<file path="src/rtl/oam_dma_pkg.sv">
// Shared types and constants for the OAM DMA controller.
// Optional build macro: OAM_DMA_ALIGN_EN (adds the parity-driven ALIGN cycle).
package oam_dma_pkg;

    // FSM states of the DMA engine
    typedef enum logic [2:0] {
        IDLE  = 3'd0,
        HALT  = 3'd1,
        ALIGN = 3'd2,
        READ  = 3'd3,
        WRITE = 3'd4
    } state_e;

    // Default CPU trigger register and fixed OAM data port
    localparam logic [15:0] DMA_REG_ADDR_DEF = 16'h4014;
    localparam logic [15:0] DEST_ADDR_DEF    = 16'h2004;

    // A CPU write cycle to the DMA register starts a transfer
    function automatic logic is_dma_trigger(input logic [15:0] addr,
                                            input logic        rw,
                                            input logic [15:0] reg_addr);
        return (rw == 1'b0) && (addr == reg_addr);
    endfunction

endpackage

</file>
<file path="src/rtl/oam_dma_if.sv">
// CPU-side request and shared-bus signals of the OAM DMA controller.
// Optional build macro: OAM_DMA_ALIGN_EN (no effect on this interface).
interface oam_dma_if;
    logic [15:0] cpu_addr;
    logic        cpu_rw;
    logic [7:0]  cpu_data_out;
    logic        cpu_rdy;
    logic [15:0] bus_addr;
    logic        bus_rw;
    logic [7:0]  bus_data_out;
    logic [7:0]  bus_data_in;
    logic        busy;

    // CPU/memory side (drives requests and read data)
    modport master (
        output cpu_addr, cpu_rw, cpu_data_out, bus_data_in,
        input  cpu_rdy, bus_addr, bus_rw, bus_data_out, busy
    );

    // DMA controller side
    modport slave (
        input  cpu_addr, cpu_rw, cpu_data_out, bus_data_in,
        output cpu_rdy, bus_addr, bus_rw, bus_data_out, busy
    );
endinterface

</file>
<file path="src/rtl/oam_dma_ctrl.sv">
// OAM DMA controller: a CPU write of a page number to DMA_REG_ADDR halts the
// CPU and copies 256 bytes from {page, 00..FF} to DEST_ADDR, one read and one
// write per byte. In IDLE the CPU bus passes straight through to the shared bus.
// Optional build macro: OAM_DMA_ALIGN_EN (when defined, a halt that starts on an
// odd parity cycle inserts one extra ALIGN cycle before the first read).
module oam_dma_ctrl
    import oam_dma_pkg::*;
#(
    parameter logic [15:0] DMA_REG_ADDR = DMA_REG_ADDR_DEF,
    parameter logic [15:0] DEST_ADDR    = DEST_ADDR_DEF
) (
    input  logic         clock,
    input  logic         reset,
    oam_dma_if.slave     dma
);

    state_e     state_q, state_d;
    logic [7:0] page_q,  page_d;
    logic [7:0] idx_q,   idx_d;
    logic [7:0] data_q,  data_d;

`ifdef OAM_DMA_ALIGN_EN
    logic parity_q, parity_d;

    // Free-running cycle parity, toggles every clock in every state
    always_comb begin
        parity_d = ~parity_q;
    end

    // Parity register
    always_ff @(posedge clock or posedge reset) begin
        if (reset) begin
            parity_q <= 1'b0;
        end else begin
            parity_q <= parity_d;
        end
    end
`endif

    // State, page, index and data registers; reset aborts any transfer
    always_ff @(posedge clock or posedge reset) begin
        if (reset) begin
            state_q <= IDLE;
            page_q  <= 8'h00;
            idx_q   <= 8'h00;
            data_q  <= 8'h00;
        end else begin
            state_q <= state_d;
            page_q  <= page_d;
            idx_q   <= idx_d;
            data_q  <= data_d;
        end
    end

    // Next-state logic and the inline bus mux (passthrough unless overridden)
    always_comb begin
        state_d          = state_q;
        page_d           = page_q;
        idx_d            = idx_q;
        data_d           = data_q;
        dma.bus_addr     = dma.cpu_addr;
        dma.bus_rw       = dma.cpu_rw;
        dma.bus_data_out = dma.cpu_data_out;
        dma.cpu_rdy      = 1'b0;

        case (state_q)
            IDLE: begin
                dma.cpu_rdy = 1'b1;
                if (is_dma_trigger(dma.cpu_addr, dma.cpu_rw, DMA_REG_ADDR)) begin
                    page_d  = dma.cpu_data_out;
                    idx_d   = 8'h00;
                    state_d = HALT;
                end else begin
                    state_d = IDLE;
                end
            end
            HALT: begin
                // Dummy read at the CPU's address while the CPU halts
                dma.bus_rw = 1'b1;
`ifdef OAM_DMA_ALIGN_EN
                state_d = parity_q ? ALIGN : READ;
`else
                state_d = READ;
`endif
            end
            ALIGN: begin
                dma.bus_rw = 1'b1;
                state_d    = READ;
            end
            READ: begin
                dma.bus_addr = {page_q, idx_q};
                dma.bus_rw   = 1'b1;
                data_d       = dma.bus_data_in;
                state_d      = WRITE;
            end
            WRITE: begin
                dma.bus_addr     = DEST_ADDR;
                dma.bus_rw       = 1'b0;
                dma.bus_data_out = data_q;
                idx_d            = idx_q + 8'd1;
                state_d          = (idx_q == 8'hFF) ? IDLE : READ;
            end
            default: begin
                dma.cpu_rdy = 1'b1;
                state_d     = IDLE;
            end
        endcase
    end

    // Busy whenever a transfer is in progress
    always_comb begin
        dma.busy = (state_q != IDLE);
    end

endmodule

</file>
<file path="src/flat_wrapper.sv">
// flat-port wrapper written by rule: the top's interface ports become plain ports
module oam_dma_ctrl_flat import oam_dma_pkg::*;
#(
    parameter logic [15:0] DMA_REG_ADDR = DMA_REG_ADDR_DEF,
    parameter logic [15:0] DEST_ADDR    = DEST_ADDR_DEF
)
  (clock, reset, dma_cpu_addr, dma_cpu_rw, dma_cpu_data_out, dma_bus_data_in, dma_cpu_rdy, dma_bus_addr, dma_bus_rw, dma_bus_data_out, dma_busy);
  oam_dma_if dma_i ();
  input  logic clock;
  input  logic reset;
  input wire logic [$bits(dma_i.cpu_addr)-1:0] dma_cpu_addr;
  input wire logic [$bits(dma_i.cpu_rw)-1:0] dma_cpu_rw;
  input wire logic [$bits(dma_i.cpu_data_out)-1:0] dma_cpu_data_out;
  input wire logic [$bits(dma_i.bus_data_in)-1:0] dma_bus_data_in;
  output wire logic [$bits(dma_i.cpu_rdy)-1:0] dma_cpu_rdy;
  output wire logic [$bits(dma_i.bus_addr)-1:0] dma_bus_addr;
  output wire logic [$bits(dma_i.bus_rw)-1:0] dma_bus_rw;
  output wire logic [$bits(dma_i.bus_data_out)-1:0] dma_bus_data_out;
  output wire logic [$bits(dma_i.busy)-1:0] dma_busy;
  assign dma_i.cpu_addr = dma_cpu_addr;
  assign dma_i.cpu_rw = dma_cpu_rw;
  assign dma_i.cpu_data_out = dma_cpu_data_out;
  assign dma_i.bus_data_in = dma_bus_data_in;
  assign dma_cpu_rdy = dma_i.cpu_rdy;
  assign dma_bus_addr = dma_i.bus_addr;
  assign dma_bus_rw = dma_i.bus_rw;
  assign dma_bus_data_out = dma_i.bus_data_out;
  assign dma_busy = dma_i.busy;
  oam_dma_ctrl #(.DMA_REG_ADDR(DMA_REG_ADDR), .DEST_ADDR(DEST_ADDR)) u_core (.clock(clock), .reset(reset), .dma(dma_i));
endmodule
</file>
<file path="config.mk">
export PLATFORM = ihp-sg13g2
export DESIGN_NAME = oam_dma_ctrl_flat
export DESIGN_NICKNAME = d
export VERILOG_FILES = /design/src/rtl/oam_dma_pkg.sv /design/src/rtl/oam_dma_if.sv /design/src/rtl/oam_dma_ctrl.sv /design/src/flat_wrapper.sv
export SDC_FILE = /design/constraint.sdc
export NUM_CORES = 1
export LEC_CHECK = 0
export BUFFER_PORTS_ARGS = -buffer_cell sg13g2_buf_2
export CORE_MARGIN = 22
export CORE_UTILIZATION = 45
export CTS_CLUSTER_DIAMETER = 200
export DETAILED_ROUTE_END_ITERATION = 8
export PLACE_DENSITY = 0.87
export SETUP_SLACK_MARGIN = 0.05
export SLEW_MARGIN = 20
export SYNTH_ARGS = -nofsm -noshare
export SYNTH_HDL_FRONTEND = slang
export SYNTH_SLANG_ARGS = --single-unit
</file>
<file path="constraint.sdc">
create_clock -name clock -period 1 [get_ports clock]
set_input_delay 0.05 -clock clock [delete_from_list [all_inputs] [get_ports clock]]
set_output_delay 0.05 -clock clock [all_outputs]
set_load 0.02 [all_outputs]
</file>
<file path="ihp-sg13g2_excerpts/config.mk">
# Excerpt of ihp-sg13g2/config.mk
# The design's config.mk overrides what is set with ?=.
export DONT_USE_CELLS += \
sg13g2_lgcp_1 \
sg13g2_sighold \
sg13g2_slgcp_1 \
sg13g2_dfrbp_2
export MIN_ROUTING_LAYER    ?= Metal2
export MAX_ROUTING_LAYER    ?= Metal5
</file>
<file path="ihp-sg13g2_excerpts/tech.lef">
# Excerpt of ihp-sg13g2/lef/sg13g2_tech.lef
LAYER Metal1
  TYPE ROUTING ;
  DIRECTION HORIZONTAL ;
  PITCH 0.42 ;
  WIDTH 0.16 ;
END Metal1
LAYER Metal2
  TYPE ROUTING ;
  DIRECTION VERTICAL ;
  PITCH 0.48 ;
  WIDTH 0.20 ;
END Metal2
LAYER Metal3
  TYPE ROUTING ;
  DIRECTION HORIZONTAL ;
  PITCH 0.42 ;
  WIDTH 0.20 ;
END Metal3
LAYER Metal4
  TYPE ROUTING ;
  DIRECTION VERTICAL ;
  PITCH 0.48 ;
  WIDTH 0.20 ;
END Metal4
LAYER Metal5
  TYPE ROUTING ;
  DIRECTION HORIZONTAL ;
  PITCH 0.42 ;
  WIDTH 0.20 ;
END Metal5
# Excerpt of ihp-sg13g2/lef/sg13g2_stdcell.lef
SITE CoreSite
  CLASS CORE ;
  SIZE 0.48 BY 3.78 ;
END CoreSite
</file>
<file path="ihp-sg13g2_excerpts/setRC.tcl">
# Excerpt of ihp-sg13g2/setRC.tcl
# Resistance in kohm and capacitance in pF, per um of wire. Final timing uses extracted values instead.
set_layer_rc -layer Metal2 -resistance 2.53519E-03 -capacitance 1.69121E-04
set_layer_rc -layer Metal3 -resistance 1.54329E-03 -capacitance 1.82832E-04
set_layer_rc -layer Metal4 -resistance 6.31424E-04 -capacitance 1.66454E-04
set_layer_rc -layer Metal5 -resistance 6.84051E-04 -capacitance 8.57431E-05
set_wire_rc -signal -resistance 2.07259E-03 -capacitance 1.73072E-04
set_wire_rc -clock -resistance 2.48603E-03 -capacitance 1.44812E-04
</file>
<file path="ihp-sg13g2_excerpts/cells.lib">
/* Parts of the Liberty data used for synthesis and timing (excerpt, values as in the source).
   Cells: for some kinds of gate, the type with the most total area after synthesis of the first
   run. It also covers part of the worst setup path after synthesis of the first run. Some of that
   path's arcs have their delay table, in full. Everything else is left out. */
/* ihp-sg13g2/lib/sg13g2_stdcell_typ_1p20V_25C.lib */
library (sg13g2_stdcell_typ_1p20V_25C) {
  delay_model : table_lookup;
  capacitive_load_unit (1,pf);
  leakage_power_unit : "1pW";
  time_unit : "1ns";
  voltage_unit : "1V";
  nom_temperature : 25;
  nom_voltage : 1.2;
  operating_conditions (sg13g2_stdcell_typ_1p20V_25C) {
    process : 1;
    temperature : 25;
    voltage : 1.2;
  }
  lu_table_template (TIMING_DELAY_7x7ds1) {
    variable_1 : input_net_transition;
    variable_2 : total_output_net_capacitance;
  }
  cell (sg13g2_a21o_1) {
    area : 12.7008;
    cell_leakage_power : 158.296;
    pin (X) {
      direction : "output";
      function : "((A1*A2)+B1)";
    }
    pin (A1) {
      direction : "input";
      capacitance : 0.00271758;
      rise_capacitance : 0.00270998;
      fall_capacitance : 0.00272519;
    }
    pin (A2) {
      direction : "input";
      capacitance : 0.00280734;
      rise_capacitance : 0.00285139;
      fall_capacitance : 0.00276328;
    }
    pin (B1) {
      direction : "input";
      capacitance : 0.00263163;
      rise_capacitance : 0.00269596;
      fall_capacitance : 0.00256731;
    }
  }
  cell (sg13g2_dfrbpq_1) {
    area : 48.9888;
    cell_leakage_power : 510.516;
    pin (Q) {
      direction : "output";
      function : "IQ";
      timing () {
        related_pin : "CLK";
        timing_sense : non_unate;
        timing_type : rising_edge;
        cell_fall (TIMING_DELAY_7x7ds1) {
          index_1 ("0.0186, 0.0966, 0.174, 0.3294, 0.6408, 1.263, 2.5074");
          index_2 ("0.001, 0.0234, 0.039, 0.0648, 0.108, 0.18, 0.3");
          values ( \
            "0.154285, 0.209118, 0.243731, 0.300859, 0.396453, 0.555453, 0.820278", \
            "0.191894, 0.246853, 0.281603, 0.338701, 0.434144, 0.593605, 0.857955", \
            "0.217177, 0.272107, 0.306819, 0.363899, 0.459339, 0.618299, 0.883161", \
            "0.253708, 0.308658, 0.343414, 0.400468, 0.495945, 0.654813, 0.919667", \
            "0.304544, 0.359502, 0.394272, 0.451322, 0.546755, 0.705678, 0.97054", \
            "0.373717, 0.428682, 0.463415, 0.520528, 0.615938, 0.774976, 1.03977", \
            "0.460282, 0.51517, 0.549932, 0.607023, 0.702482, 0.861511, 1.12629" \
          );
        }
      }
    }
    pin (CLK) {
      direction : "input";
      capacitance : 0.00276968;
      rise_capacitance : 0.00296935;
      fall_capacitance : 0.00253673;
    }
    pin (D) {
      direction : "input";
      capacitance : 0.00141962;
      rise_capacitance : 0.00140953;
      fall_capacitance : 0.00142972;
    }
    pin (RESET_B) {
      direction : "input";
      capacitance : 0.00508666;
      rise_capacitance : 0.00509659;
      fall_capacitance : 0.00507838;
    }
    ff (IQ,IQN) {
      clear : "RESET_B'";
      clocked_on : "CLK";
      next_state : "D";
    }
  }
  cell (sg13g2_mux2_1) {
    area : 18.144;
    cell_leakage_power : 246.339;
    pin (X) {
      direction : "output";
      function : "(!S*A0)+(S*A1)";
    }
    pin (A0) {
      direction : "input";
      capacitance : 0.00278055;
      rise_capacitance : 0.00282301;
      fall_capacitance : 0.00273808;
    }
    pin (A1) {
      direction : "input";
      capacitance : 0.00288461;
      rise_capacitance : 0.0029269;
      fall_capacitance : 0.00284232;
    }
    pin (S) {
      direction : "input";
      capacitance : 0.00505031;
      rise_capacitance : 0.00509659;
      fall_capacitance : 0.00500403;
    }
  }
  cell (sg13g2_nand4_1) {
    area : 10.8864;
    pin (Y) {
      direction : "output";
      function : "!(A*B*C*D)";
      timing () {
        related_pin : "D";
        timing_sense : negative_unate;
        timing_type : combinational;
        cell_fall (TIMING_DELAY_7x7ds1) {
          index_1 ("0.0186, 0.0966, 0.174, 0.3294, 0.6408, 1.263, 2.5074");
          index_2 ("0.001, 0.0234, 0.039, 0.0648, 0.108, 0.18, 0.3");
          values ( \
            "0.0829563, 0.26089, 0.383439, 0.585524, 0.924268, 1.4886, 2.429", \
            "0.108794, 0.289985, 0.412895, 0.615797, 0.954387, 1.51909, 2.45905", \
            "0.1265, 0.313436, 0.436884, 0.639755, 0.978807, 1.54337, 2.48389", \
            "0.15249, 0.354015, 0.480567, 0.684932, 1.02435, 1.58912, 2.53059", \
            "0.187634, 0.422377, 0.557601, 0.77073, 1.11463, 1.68012, 2.62139", \
            "0.228723, 0.531543, 0.685669, 0.918641, 1.28188, 1.86062, 2.80524", \
            "0.284925, 0.693449, 0.885356, 1.15815, 1.56272, 2.18255, 3.1595" \
          );
        }
      }
    }
    pin (A) {
      direction : "input";
      capacitance : 0.00287103;
      rise_capacitance : 0.00290247;
      fall_capacitance : 0.00283958;
    }
    pin (B) {
      direction : "input";
      capacitance : 0.00301034;
      rise_capacitance : 0.00310698;
      fall_capacitance : 0.00291369;
    }
    pin (C) {
      direction : "input";
      capacitance : 0.00302907;
      rise_capacitance : 0.00313842;
      fall_capacitance : 0.00291972;
    }
    pin (D) {
      direction : "input";
      capacitance : 0.00299934;
      rise_capacitance : 0.00312127;
      fall_capacitance : 0.00287742;
    }
  }
  cell (sg13g2_nor3_2) {
    area : 16.3296;
    pin (Y) {
      direction : "output";
      function : "!(A+B+C)";
      timing () {
        related_pin : "C";
        timing_sense : negative_unate;
        timing_type : combinational;
        cell_rise (TIMING_DELAY_7x7ds1) {
          index_1 ("0.0186, 0.0966, 0.174, 0.3294, 0.6408, 1.263, 2.5074");
          index_2 ("0.001, 0.0468, 0.078, 0.1296, 0.216, 0.36, 0.6");
          values ( \
            "0.0462979, 0.253526, 0.390759, 0.617562, 0.997037, 1.62928, 2.68308", \
            "0.0695274, 0.282839, 0.420789, 0.648393, 1.02916, 1.66096, 2.71514", \
            "0.0837911, 0.313448, 0.451341, 0.678827, 1.05892, 1.69223, 2.74592", \
            "0.103388, 0.372808, 0.514885, 0.74282, 1.1224, 1.75539, 2.80949", \
            "0.131708, 0.469908, 0.631673, 0.872589, 1.25616, 1.88833, 2.94145", \
            "0.171893, 0.606864, 0.806901, 1.08925, 1.50625, 2.1514, 3.20189", \
            "0.229713, 0.794729, 1.05377, 1.40776, 1.91268, 2.63493, 3.73142" \
          );
        }
      }
    }
    pin (A) {
      direction : "input";
      capacitance : 0.00575969;
      rise_capacitance : 0.00569391;
      fall_capacitance : 0.00582547;
    }
    pin (B) {
      direction : "input";
      capacitance : 0.0057518;
      rise_capacitance : 0.00575015;
      fall_capacitance : 0.00575344;
    }
    pin (C) {
      direction : "input";
      capacitance : 0.00557185;
      rise_capacitance : 0.00574315;
      fall_capacitance : 0.00540054;
    }
  }
}
</file>
Cells and area after synthesis of the first run, for the excerpt's cell types
{"cell": "dfrbpq_1", "n": 27, "area_um2": 1322.7}
{"cell": "mux2_1", "n": 23, "area_um2": 417.3}
{"cell": "a21o_1", "n": 14, "area_um2": 177.8}
{"cell": "nand4_1", "n": 6, "area_um2": 65.3}
{"cell": "nor3_2", "n": 2, "area_um2": 32.7}
{"cell": "other types (23)", "n": 87, "area_um2": 816.4}
{"cell": "all cells", "n": 159, "area_um2": 2832.2}

Slew, load and delay along the worst setup path after synthesis of the first run
No wires, ideal clock.
{"block": "synth_path_start", "path_kind": "register to register", "launch_clk_at_ns": 0.0000}
{"cell": "dfrbpq_1", "arc": "CLK -> Q", "edge_in_out": "rise -> fall", "input_transition_ns": 0.0000, "load_cap_pF": 0.0198, "arc_delay_ns": 0.1914, "t_out_ns": 0.1914}
{"cell": "nor3_2", "arc": "B -> Y", "edge_in_out": "fall -> rise", "input_transition_ns": 0.0684, "load_cap_pF": 0.0061, "arc_delay_ns": 0.1034, "t_out_ns": 0.2947}
{"cell": "nand4_1", "arc": "D -> Y", "edge_in_out": "rise -> fall", "input_transition_ns": 0.0810, "load_cap_pF": 0.0144, "arc_delay_ns": 0.2119, "t_out_ns": 0.5066}
{"cell": "nor3_2", "arc": "C -> Y", "edge_in_out": "fall -> rise", "input_transition_ns": 0.1928, "load_cap_pF": 0.0138, "arc_delay_ns": 0.1517, "t_out_ns": 0.6583}
{"cell": "buf_8", "arc": "A -> X", "edge_in_out": "rise -> rise", "input_transition_ns": 0.1437, "load_cap_pF": 0.0444, "arc_delay_ns": 0.1262, "t_out_ns": 0.7845}
{"cell": "mux2_1", "arc": "S -> X", "edge_in_out": "rise -> fall", "input_transition_ns": 0.0406, "load_cap_pF": 0.0014, "arc_delay_ns": 0.1493, "t_out_ns": 0.9338}
{"block": "synth_path_end", "arrival_ns": 0.9338, "required_ns": 0.8784, "path_slack_ns": -0.0554}

==> out/metrics.yaml, run 1 <==
setup_path:
  required_ns: 0.95
  crit_path_cell_trace: "nand2_2, nor2_2, buf_8, nor2_2, buf_2, a21o_1, buf_8"
  critPathSlowestCell: "dfrbpq_2"
  startpoint_type: "flip-flop"
  cp_max_fo: 6
  cp-end-kind: "primary output"
  crit_type: "reg -> out"
  cp_top_family: "buffers and inverters"
  cpPeakStageDelay_ns: 0.21
  critPathBufInv: 3
  cp_data_arrival_time_ns: 1.09
timing:
  period_minus_slack_ns: 1.14
  layout_setup_ws_ns: -0.138
  timing.final.crit_share_pct: 114
  drv_fanout: 0
  fin_skew_ns: 0.00353
  tightest_slew_ns: 0.233
  rsz0062_at_grt: "yes"
  slew_headroom_pct: 90.7
  clock.fmax_ghz: 0.879
  slew_viol_final: 0
  tns_ns: -3.76
  setup_viol: 43
  hold_viol: 0
cts:
  clock_latency_ns: 0.20
  clkSinkCount: 27
  holdBufCountCts: 0
  root_buffer: "buf_4"
  numCtsBuffers: 5
  cts_tree: "built"
  cts_max_level: 2
  clk_pin_slew_ns: 0.05
  cts_buffer_depth: 2
route:
  vias: 1661
  drtAntennaViolNets: 0
  first_iter_violations: 117
  vias_per_cell: 6.08
  drt-wirelength-per-cell_um: 29.2
  drc: 0
  totalWireLength_mm: 7.97
  firstDrtPassIters: 4
run_status:
  run_status: "complete, but fails checks"
  violations: "setup timing"
synth:
  synth_common_cells: "27 x dfrbpq_1, 23 x mux2_1, 14 x a21o_1"
  avgSynthCellArea_um2: 17.8
  synth-main-ff-cell: "dfrbpq_1"
  ys_types: 28
  ys_seq_area_share_pct: 46.7
  syn_inst: 159
  synthTopCellsByArea: "dfrbpq_1 47%, mux2_1 15%, a21o_1 6.3%"
  synth_area_um2: 2830
  synth_top_cell_area_share_pct: 46.7
  synth_area_leader_cell: "dfrbpq_1"
  yosysMostFrequentCell: "dfrbpq_1"
  yosysWarnings: 1
  syn_nets: 194
  synth-seq-cells: 27
cells_and_area:
  area_growth_pct: 47.9
  nNetsFinal: 307
  drive_gt1_share_pct: 39.6
  n_antenna_cell: 0
global_route:
  grt_util_all_layers_pct: 7.34
  grt_max_degree: 9
  grt_first_pass_wirelength_mm: 12.2
  grt_pass1_vias: 1715
  overflow: 0
  antenna_found_initial: 0
floorplanning:
  core_area_um2: 5990
  fp-row-count: 20
  die_w_um: 123
  die_h_um: 123
  n_tap_cell: 0
  num_io_pins: 62
  initial_core_util_pct: 47.3
  die-area_um2: 15200
placement:
  gp_congestion: 0.584
  portBuffers: 61
  hpwlAfterDp_mm: 5.79
job:
  maxCapViolCount: 0
power:
  ir_worst_vdd_mv: 13.7
  total_power_mw: 4.83
  p_leak_nw: 153
  p_per_area_nw_per_um2: 1150
hold_path:
  hold_path.class: "in -> reg"
==> path summary, 6_finish.rpt <==
kind / from / endpoint / slack, ns / cells after the start
worst max-delay path: u_core.state_q[0]$_DFF_PP0_ / dma_bus_addr[14] / -0.14 / 7
worst min-delay path: dma_bus_data_in[0] / u_core.data_q[0]$_DFFE_PP0P_ / 0.03 / 2
worst max register to register: u_core.state_q[0]$_DFF_PP0_ / u_core.page_q[3]$_DFFE_PP0P_ / -0.13 / 6
worst min register to register: u_core.data_q[0]$_DFFE_PP0P_ / u_core.data_q[0]$_DFFE_PP0P_ / 0.32 / 1
max in group asynchronous: reset / u_core.idx_q[5]$_DFFE_PP0P_ / 0.59 / 3
min in group asynchronous: reset / u_core.state_q[1]$_DFF_PP0_ / 0.10 / 2
==> layer usage <==
metal	share of wire (%)	vias up	track usage, %	routed length, µm
Metal1	-	809	-	-
Metal2	49	774	18.7	3930
Metal3	44	78	11.5	3520
Metal4	6.5	0	0.0918	520
Metal5	0	-	0	0
==> where the power goes <==
| part | internal, mW | switching (mW) | total [mW] |
|---|---|---|---|
| logic | 1.32 | 1.09 | 2.42 |
| registers | 1.85 | 0.125 | 1.97 |
| clock network | 0.210 | 0.236 | 0.446 |
==> layout make-up <==
cell class / instances / area (µm²)
multi-input cells: 116 / 1420
inverters: 8 / 43.5
repair buffers: 114 / 1310
clock inverters: 1 / 5.44
flip-flops and latches: 27 / 1330
fillers: 253 / 1800
clock buffers: 7 / 87.1
==> cells by family (layout without fill, tap and decap cells) <==
family,after synthesis,after routing,share of synthesized area [%]
AND/OR/NAND/NOR,59,59,20.1
flip-flops,27,27,46.7
buffers and inverters,16,130,4.42
XOR/XNOR,4,4,2.05
multiplexers,24,24,15.4
AO/OA/AOI/OAI,29,29,11.3
==> placed cells by master, fill, tap and decap left out, drive strengths merged <==
cell      n
buf     121
dfrbpq   27
mux2     24
a21o     14
and2     12
nand2    12
o21ai    10
inv       9
nor2      8
nor3      7
nand4     6
nand3     5
a22oi     3
nor4      2
xor2      2
xnor2     2
nand3b    2
a21oi     2
nor2b     1
or2       1
nand2b    1
and4      1
or3       1
==> sequential cells by signal (all words and copies together) (netlist names) <==
register,flops
u_core.data_q,8
u_core.page_q,8
u_core.state_q,3
u_core.idx_q,8
==> timing repair <==
item,CTS,global route
resized for setup,39,10
setup buffers,16,3
pin swaps,27,12
setup endpoints to repair,45,45
==> stage by stage <==
step	hold WS [ns]	std cells	worst slack, ns	instance area (µm²)	util (%)
after floorplan	0.179	159	-0.0156	2840	-
after global placement	0.238	250	0.0122	3630	60.5
after detailed placement	0.239	250	-0.0114	3630	60.5
after CTS	0.0259	272	-0.102	4130	68.9
after global routing	0.0185	273	-0.186	4190	70.0
final	0.0300	273	-0.138	4190	70.0
Note: power is estimated with default switching activity, not from simulation.
==> run 2: changes to the inputs <==
--- a/config.mk
+++ b/config.mk
@@ -6,7 +6,8 @@
 export NUM_CORES = 1
 export LEC_CHECK = 0
 export BUFFER_PORTS_ARGS = -buffer_cell sg13g2_buf_2
-export CORE_MARGIN = 22
+export CAP_MARGIN = 20
+export CORE_MARGIN = 35
 export CORE_UTILIZATION = 45
 export CTS_CLUSTER_DIAMETER = 200
 export DETAILED_ROUTE_END_ITERATION = 8
==> run 2 against run 1 <==
  * The run still ends with setup timing unresolved
  * Register-to-register slack got worse by 0.05 ns
  * Flip-flop and latch count did not move
  * Final area rose by 4.1%
  * Total power rose by 5.7%
  * Wire length rose by 12%
  * First-iteration DRC count fell by 15%
  * Non-clock buffer count fell by 1
  * Worst setup slack got worse by 0.043 ns
  * Critical endpoint is now u_core.page_q[3]$_DFFE_PP0P_
  * Largest power group unchanged
  * Highest routed layer is now Metal5
==> out/metrics.yaml, run 2 (synthesized netlist as in run 1, its figures left out) <==
hold_path:
  worstHoldStart: "dma_bus_data_in[5]"
  whs_path_depth: 2  # unchanged
  worstHoldEndpoint: "u_core.data_q[5]$_DFFE_PP0P_"
  hold_path.class: "in -> reg"
timing:
  layout_setup_ws_ns: -0.180  # -0.0426 ns
  slew_headroom_pct: 90.3  # -0.47 points
  fin_skew_ns: 0.00283  # -0.000704 ns
  period_minus_slack_ns: 1.18  # +0.0426 ns
  timing.final.crit_share_pct: 118  # +4.3 points
  hold_viol: 0  # unchanged
  tightest_slew_ns: 0.244  # +0.0118 ns
  drv_fanout: 0  # unchanged
  tns_ns: -4.61  # -0.846 ns
  setup_viol: 42  # -2.3%
  slew_viol_final: 0  # unchanged
  rsz0062_at_grt: "yes"
  clock.fmax_ghz: 0.847  # -3.6%
power:
  p_leak_nw: 150  # -2.3%
  ir_worst_vdd_mv: 8.75  # -36%
  total_power_mw: 5.11  # +5.7%
  p_per_area_nw_per_um2: 1170  # +1.5%
global_route:
  grt_max_degree: 9  # unchanged
  antenna_found_initial: 0  # unchanged
  grt_util_all_layers_pct: 5.05  # -2.3 points
  overflow: 0  # unchanged
  grt_pass1_vias: 1601  # -6.6%
  grt_first_pass_wirelength_mm: 12.0  # -2.1%
run_status:
  run_status: "complete, but fails checks"
  violations: "setup timing"
cts:
  cts_tree: "built"
  clock_latency_ns: 0.20  # about the same
  clk_pin_slew_ns: 0.05  # about the same
  clkSinkCount: 27  # unchanged
  numCtsBuffers: 5  # unchanged
  root_buffer: "buf_4"
  cts_max_level: 2  # unchanged
  cts_buffer_depth: 2  # unchanged
cells_and_area:
  fin_cells: 272  # -0.37%
  area_growth_pct: 53.9
  drive_gt1_share_pct: 39.3  # -0.22 points
  reg_top3: "u_core.data_q (8), u_core.idx_q (8), u_core.page_q (8)"
  final_cell_mix: "47 x buf_2, 34 x buf_1, 34 x buf_8"
  nNetsFinal: 306  # -0.33%
  n_antenna_cell: 0  # unchanged
  final_common_cell: "buf_2"
setup_path:
  rrSetupSlack_ns: -0.18  # -0.05 ns
  startpoint_type: "flip-flop"
  r2r_start: "u_core.state_q[0]$_DFF_PP0_"
  r2r_end: "u_core.page_q[3]$_DFFE_PP0P_"
  r2r_cells: 6  # unchanged
  cp_max_fo: 8  # +2
  cp_data_arrival_time_ns: 1.27  # +0.18 ns
  required_ns: 1.09  # +0.14 ns
  cp-end-kind: "flip-flop"
  crit_type: "reg -> reg"
floorplanning:
  core_area_um2: 5990  # unchanged
  n_tap_cell: 0  # unchanged
  initial_core_util_pct: 47.3  # unchanged
  fp-row-count: 20  # unchanged
  die_w_um: 149  # +21%
  num_io_pins: 62  # unchanged
  die_h_um: 149  # +21%
  die-area_um2: 22300  # +47%
job:
  maxCapViolCount: 0  # unchanged
route:
  totalWireLength_mm: 8.91  # +12%
  drc: 0  # unchanged
  vias_per_cell: 6.06  # -0.48%
  drtAntennaViolNets: 0  # unchanged
  first_iter_violations: 100  # -15%
  drt-wirelength-per-cell_um: 32.7  # +12%
  vias: 1647  # -0.84%
  firstDrtPassIters: 4  # unchanged
placement:
  dp_cells: 247  # -1.2%
  portBuffers: 61  # unchanged
  gp_congestion: 0.537  # -8.0%
  post-place-ws_ns: -0.0371  # -0.0257 ns
  hpwlAfterDp_mm: 6.45  # +11%
run 2: cell types whose count changed in the layout (fill, tap and decap cells not counted):
cell	previous run	this run
buf_1	31	34
nand2_2	2	3
a21oi_1	2	1
buf_2	62	47
nand2_1	10	9
a21oi_2	0	1
buf_8	22	34
buf_4	6	5
nor3_1	4	3
nor3_2	3	4
run 2: cell type report:
| type | instances | area [µm²] |
|---|---|---|
| repair buffers | 113 | 1460 |
| fillers | 234 | 1630 |
| flip-flops and latches | 27 | 1330 |
| clock buffers | 7 | 87.1 |
| multi-input cells | 116 | 1430 |
| inverters | 8 | 43.5 |
| clock inverters | 1 | 5.44 |
run 2: metal layers:
layer | GRT usage (%) | vias to the layer above | routed length (µm)
Metal5 | 0 | - | 20
Metal4 | 0.142 | 2 | 504
Metal3 | 8.45 | 81 | 3820
Metal2 | 12.0 | 754 | 4560
Metal1 | - | 810 | -
run 2: power by group:
group          switching (mW)  total, mW  internal, mW
clock                   0.253      0.464         0.211
combinational            1.15       2.69          1.53
sequential              0.113       1.96          1.85
run 2: metrics by stage:
stage | instance area [µm²] | util (%) | hold slack (ns)
6_report | 4360 | 72.8 | 0.0351
3_5_place_dp | 3660 | 61.2 | 0.242
4_1_cts | 4110 | 68.7 | 0.0265
3_3_place_gp | 3660 | 61.2 | 0.239
2_1_floorplan | 2840 | - | 0.179
5_1_grt | 4360 | 72.8 | 0.0174
run 2: worst max-delay path by stage:
stage               slack (ns)  depth (start not counted)                         from                           end
finish                   -0.18                          6  u_core.state_q[0]$_DFF_PP0_  u_core.page_q[3]$_DFFE_PP0P_
global route             -0.23                          6  u_core.state_q[0]$_DFF_PP0_  u_core.page_q[1]$_DFFE_PP0P_
CTS                      -0.08                          7  u_core.state_q[1]$_DFF_PP0_               dma_bus_addr[1]
detailed placement       -0.04                          6             dma_cpu_addr[11]  u_core.page_q[3]$_DFFE_PP0P_
global placement        -0.007                          6             dma_cpu_addr[11]  u_core.page_q[3]$_DFFE_PP0P_
floorplan                -0.02                          5  u_core.state_q[0]$_DFF_PP0_  u_core.page_q[5]$_DFFE_PP0P_
run 2: repair_timing:
item / in CTS / in global routing
setup endpoints to repair: 43 / 48
setup buffers: 10 / 11
resized for setup: 34 / 21
hold buffers: 0 / 0
pin swaps: 14 / 26
run 2: worst max-delay path: stages, from the launching register on:
cell      delay (ns)
dfrbpq_2        0.21
buf_1           0.08
nor3_2          0.13
nand4_1         0.21
nor3_2          0.15
buf_8           0.13
mux2_2          0.17
==> run 3: changes to the inputs <==
--- a/config.mk
+++ b/config.mk
@@ -7,11 +7,13 @@
 export LEC_CHECK = 0
 export BUFFER_PORTS_ARGS = -buffer_cell sg13g2_buf_2
 export CAP_MARGIN = 20
+export CELL_PAD_IN_SITES_DETAIL_PLACEMENT = 0
+export CELL_PAD_IN_SITES_GLOBAL_PLACEMENT = 1
 export CORE_MARGIN = 35
-export CORE_UTILIZATION = 45
+export CORE_UTILIZATION = 36
 export CTS_CLUSTER_DIAMETER = 200
 export DETAILED_ROUTE_END_ITERATION = 8
-export PLACE_DENSITY = 0.87
+export PLACE_DENSITY = 0.89
 export SETUP_SLACK_MARGIN = 0.05
 export SLEW_MARGIN = 20
 export SYNTH_ARGS = -nofsm -noshare
==> run 3 against run 2 <==
  * Non-clock buffer count stayed put
  * Worst setup slack better by 0.0071 ns
  * Final area is 3.0% lower
  * Global-route usage is 0.82 points lower
  * The flow still finishes with violations (setup timing)
  * Clock power is 2% lower
==> out/metrics.yaml, run 3 (synthesized netlist as in run 1, its figures left out) <==
cells_and_area:
  reg_top3: "u_core.data_q (8), u_core.idx_q (8), u_core.page_q (8)"
  nFillCells: 386  # +65%
  fin_cells: 272  # unchanged
  final_util_pct: 57.6  # -15 points
  nNetsFinal: 306  # unchanged
  ff_latch_area_um2: 1330  # -0.14%
  area_growth_pct: 49.3
  n_antenna_cell: 0  # unchanged
  drive_gt1_share_pct: 40.1  # +0.74 points
  multi_input_area_um2: 1420  # -0.76%
  fin_area_um2: 4230  # -3.0%
  final_cell_mix: "57 x buf_2, 29 x buf_1, 24 x dfrbpq_1"
  final_common_cell: "buf_2"
route:
  drt-wirelength-per-cell_um: 30.3  # -7.4%
  drc: 0  # unchanged
  vias: 1521  # -7.7%
  totalWireLength_mm: 8.25  # -7.4%
  firstDrtPassIters: 4  # unchanged
  vias_per_cell: 5.59  # -7.7%
  drtAntennaViolNets: 0  # unchanged
  first_iter_violations: 37  # -63%
timing:
  tightest_slew_ns: 0.181  # -0.0630 ns
  slew_viol_final: 0  # unchanged
  tns_ns: -5.20  # -0.591 ns
  setup_viol: 42  # unchanged
  slew_headroom_pct: 92.8  # +2.5 points
  clock.fmax_ghz: 0.853  # +0.61%
  rsz0062_at_grt: "yes"
  hold_viol: 0  # unchanged
  drv_fanout: 0  # unchanged
  fin_skew_ns: 0.00616  # +0.00333 ns
  layout_setup_ws_ns: -0.173  # +0.00713 ns
  timing.final.crit_share_pct: 117  # -0.71 points
  hold_slack_ns: 0.0364  # +0.00133 ns
  period_minus_slack_ns: 1.17  # -0.00713 ns
setup_path:
  startpoint_type: "flip-flop"
  cp-end-kind: "primary output"
  cp_max_fo: 6  # -2
  r2r_start: "u_core.state_q[1]$_DFF_PP0_"
  r2r_cells: 7  # +1
  crit_type: "reg -> out"
  rrSetupSlack_ns: -0.14  # +0.04 ns
  cp_data_arrival_time_ns: 1.12  # -0.15 ns
  required_ns: 0.95  # -0.14 ns
  r2r_end: "u_core.page_q[3]$_DFFE_PP0P_"
cts:
  numCtsBuffers: 5  # unchanged
  clk_pin_slew_ns: 0.05  # about the same
  holdBufCountCts: 0  # unchanged
  cts_buffer_depth: 2  # unchanged
  cts_max_level: 2  # unchanged
  cts_tree: "built"
  clock_latency_ns: 0.20  # about the same
  clkSinkCount: 27  # unchanged
  root_buffer: "buf_4"
run_status:
  run_status: "complete, but fails checks"
  violations: "setup timing"
global_route:
  grt_max_degree: 9  # unchanged
  grt_util_all_layers_pct: 4.24  # -0.82 points
  antenna_found_initial: 0  # unchanged
  grt_pass1_vias: 1712  # +6.9%
  grt_use_metal2_pct: 9.22  # -2.8 points
  overflow: 0  # unchanged
  grt_first_pass_wirelength_mm: 11.8  # -2.0%
  busiest_layer: "Metal2"
  gr-usage-metal4_pct: 0  # -0.14 points
  use_metal3_pct: 7.84  # -0.61 points
power:
  ir_worst_vdd_mv: 9.26  # +5.9%
  total_power_mw: 4.82  # -5.6%
  p_per_area_nw_per_um2: 1140  # -2.7%
  p_leak_nw: 230  # +53%
floorplanning:
  fp-row-count: 22  # +10%
  num_io_pins: 62  # unchanged
  die_w_um: 159  # +6.3%
  die_h_um: 159  # +6.3%
  initial_core_util_pct: 38.6  # -8.7 points
  die-area_um2: 25200  # +13%
  n_tap_cell: 0  # unchanged
  core_area_um2: 7340  # +23%
hold_path:
  whs_path_depth: 2  # unchanged
  hold_path.class: "in -> reg"
  worstHoldEndpoint: "u_core.data_q[5]$_DFFE_PP0P_"
  worstHoldStart: "dma_bus_data_in[5]"
placement:
  dp_cells: 254  # +2.8%
  hpwlAfterDp_mm: 6.57  # +2.0%
  dpl_cell_area_um2: 3730  # +1.8%
  portBuffers: 61  # unchanged
  gp_congestion: 0.540  # +0.50%
  post-place-ws_ns: -0.0628  # -0.0257 ns
job:
  maxCapViolCount: 0  # unchanged
-- run 3: cell types whose count changed in the layout (fill, tap and decap cells not counted), moves of 5 or more --
cell	previous run	this run
buf_1	34	29
buf_8	34	23
buf_2	47	57
buf_4	5	11
-- run 3: power breakdown --
group	switching [mW]	internal [mW]
registers	0.116	1.84
logic	1.08	1.33
clock network	0.243	0.211
total	1.44	3.38
-- run 3: cell type report --
cell class / count / share of cell area, %
flip-flops and latches: 27 / 31.4
inverters: 8 / 1.03
clock buffers: 7 / 2.06
repair buffers: 113 / 31.7
multi-input cells: 116 / 33.6
clock inverters: 1 / 0.129
-- run 3: worst max path at each step --
stage,startpoint,end,slack (ns),cells past startpoint
CTS,u_core.state_q[1]$_DFF_PP0_,dma_bus_data_out[4],-0.18,6
detailed placement,dma_cpu_addr[11],u_core.page_q[3]$_DFFE_PP0P_,-0.06,6
global route,u_core.state_q[1]$_DFF_PP0_,dma_bus_data_out[0],-0.24,7
finish,u_core.state_q[0]$_DFF_PP0_,dma_bus_data_out[4],-0.17,6
global placement,dma_cpu_addr[11],u_core.page_q[3]$_DFFE_PP0P_,-0.06,6
floorplan,u_core.state_q[0]$_DFF_PP0_,u_core.page_q[5]$_DFFE_PP0P_,-0.02,5
-- run 3: what timing repair did --
action / CTS / global route
hold endpoints to repair: 0 / 0
endpoints found under the setup margin: 48 / 50
setup buffers: 4 / 7
gates resized for setup: 19 / 19
pin swaps: 13 / 16
-- run 3: critical path, cell delays in order, from the launching register on --
cell	delay, ns
dfrbpq_2	0.21
buf_8	0.08
or2_1	0.12
nor2_2	0.10
buf_4	0.14
mux2_1	0.16
buf_2	0.11
-- run 3: metal layers --
metal,up-vias,part of all wire [%],routed length (µm)
Metal4,0,1.6,132
Metal2,692,50,4080
Metal3,19,49,4030
Metal1,810,-,-
Metal5,-,0,0
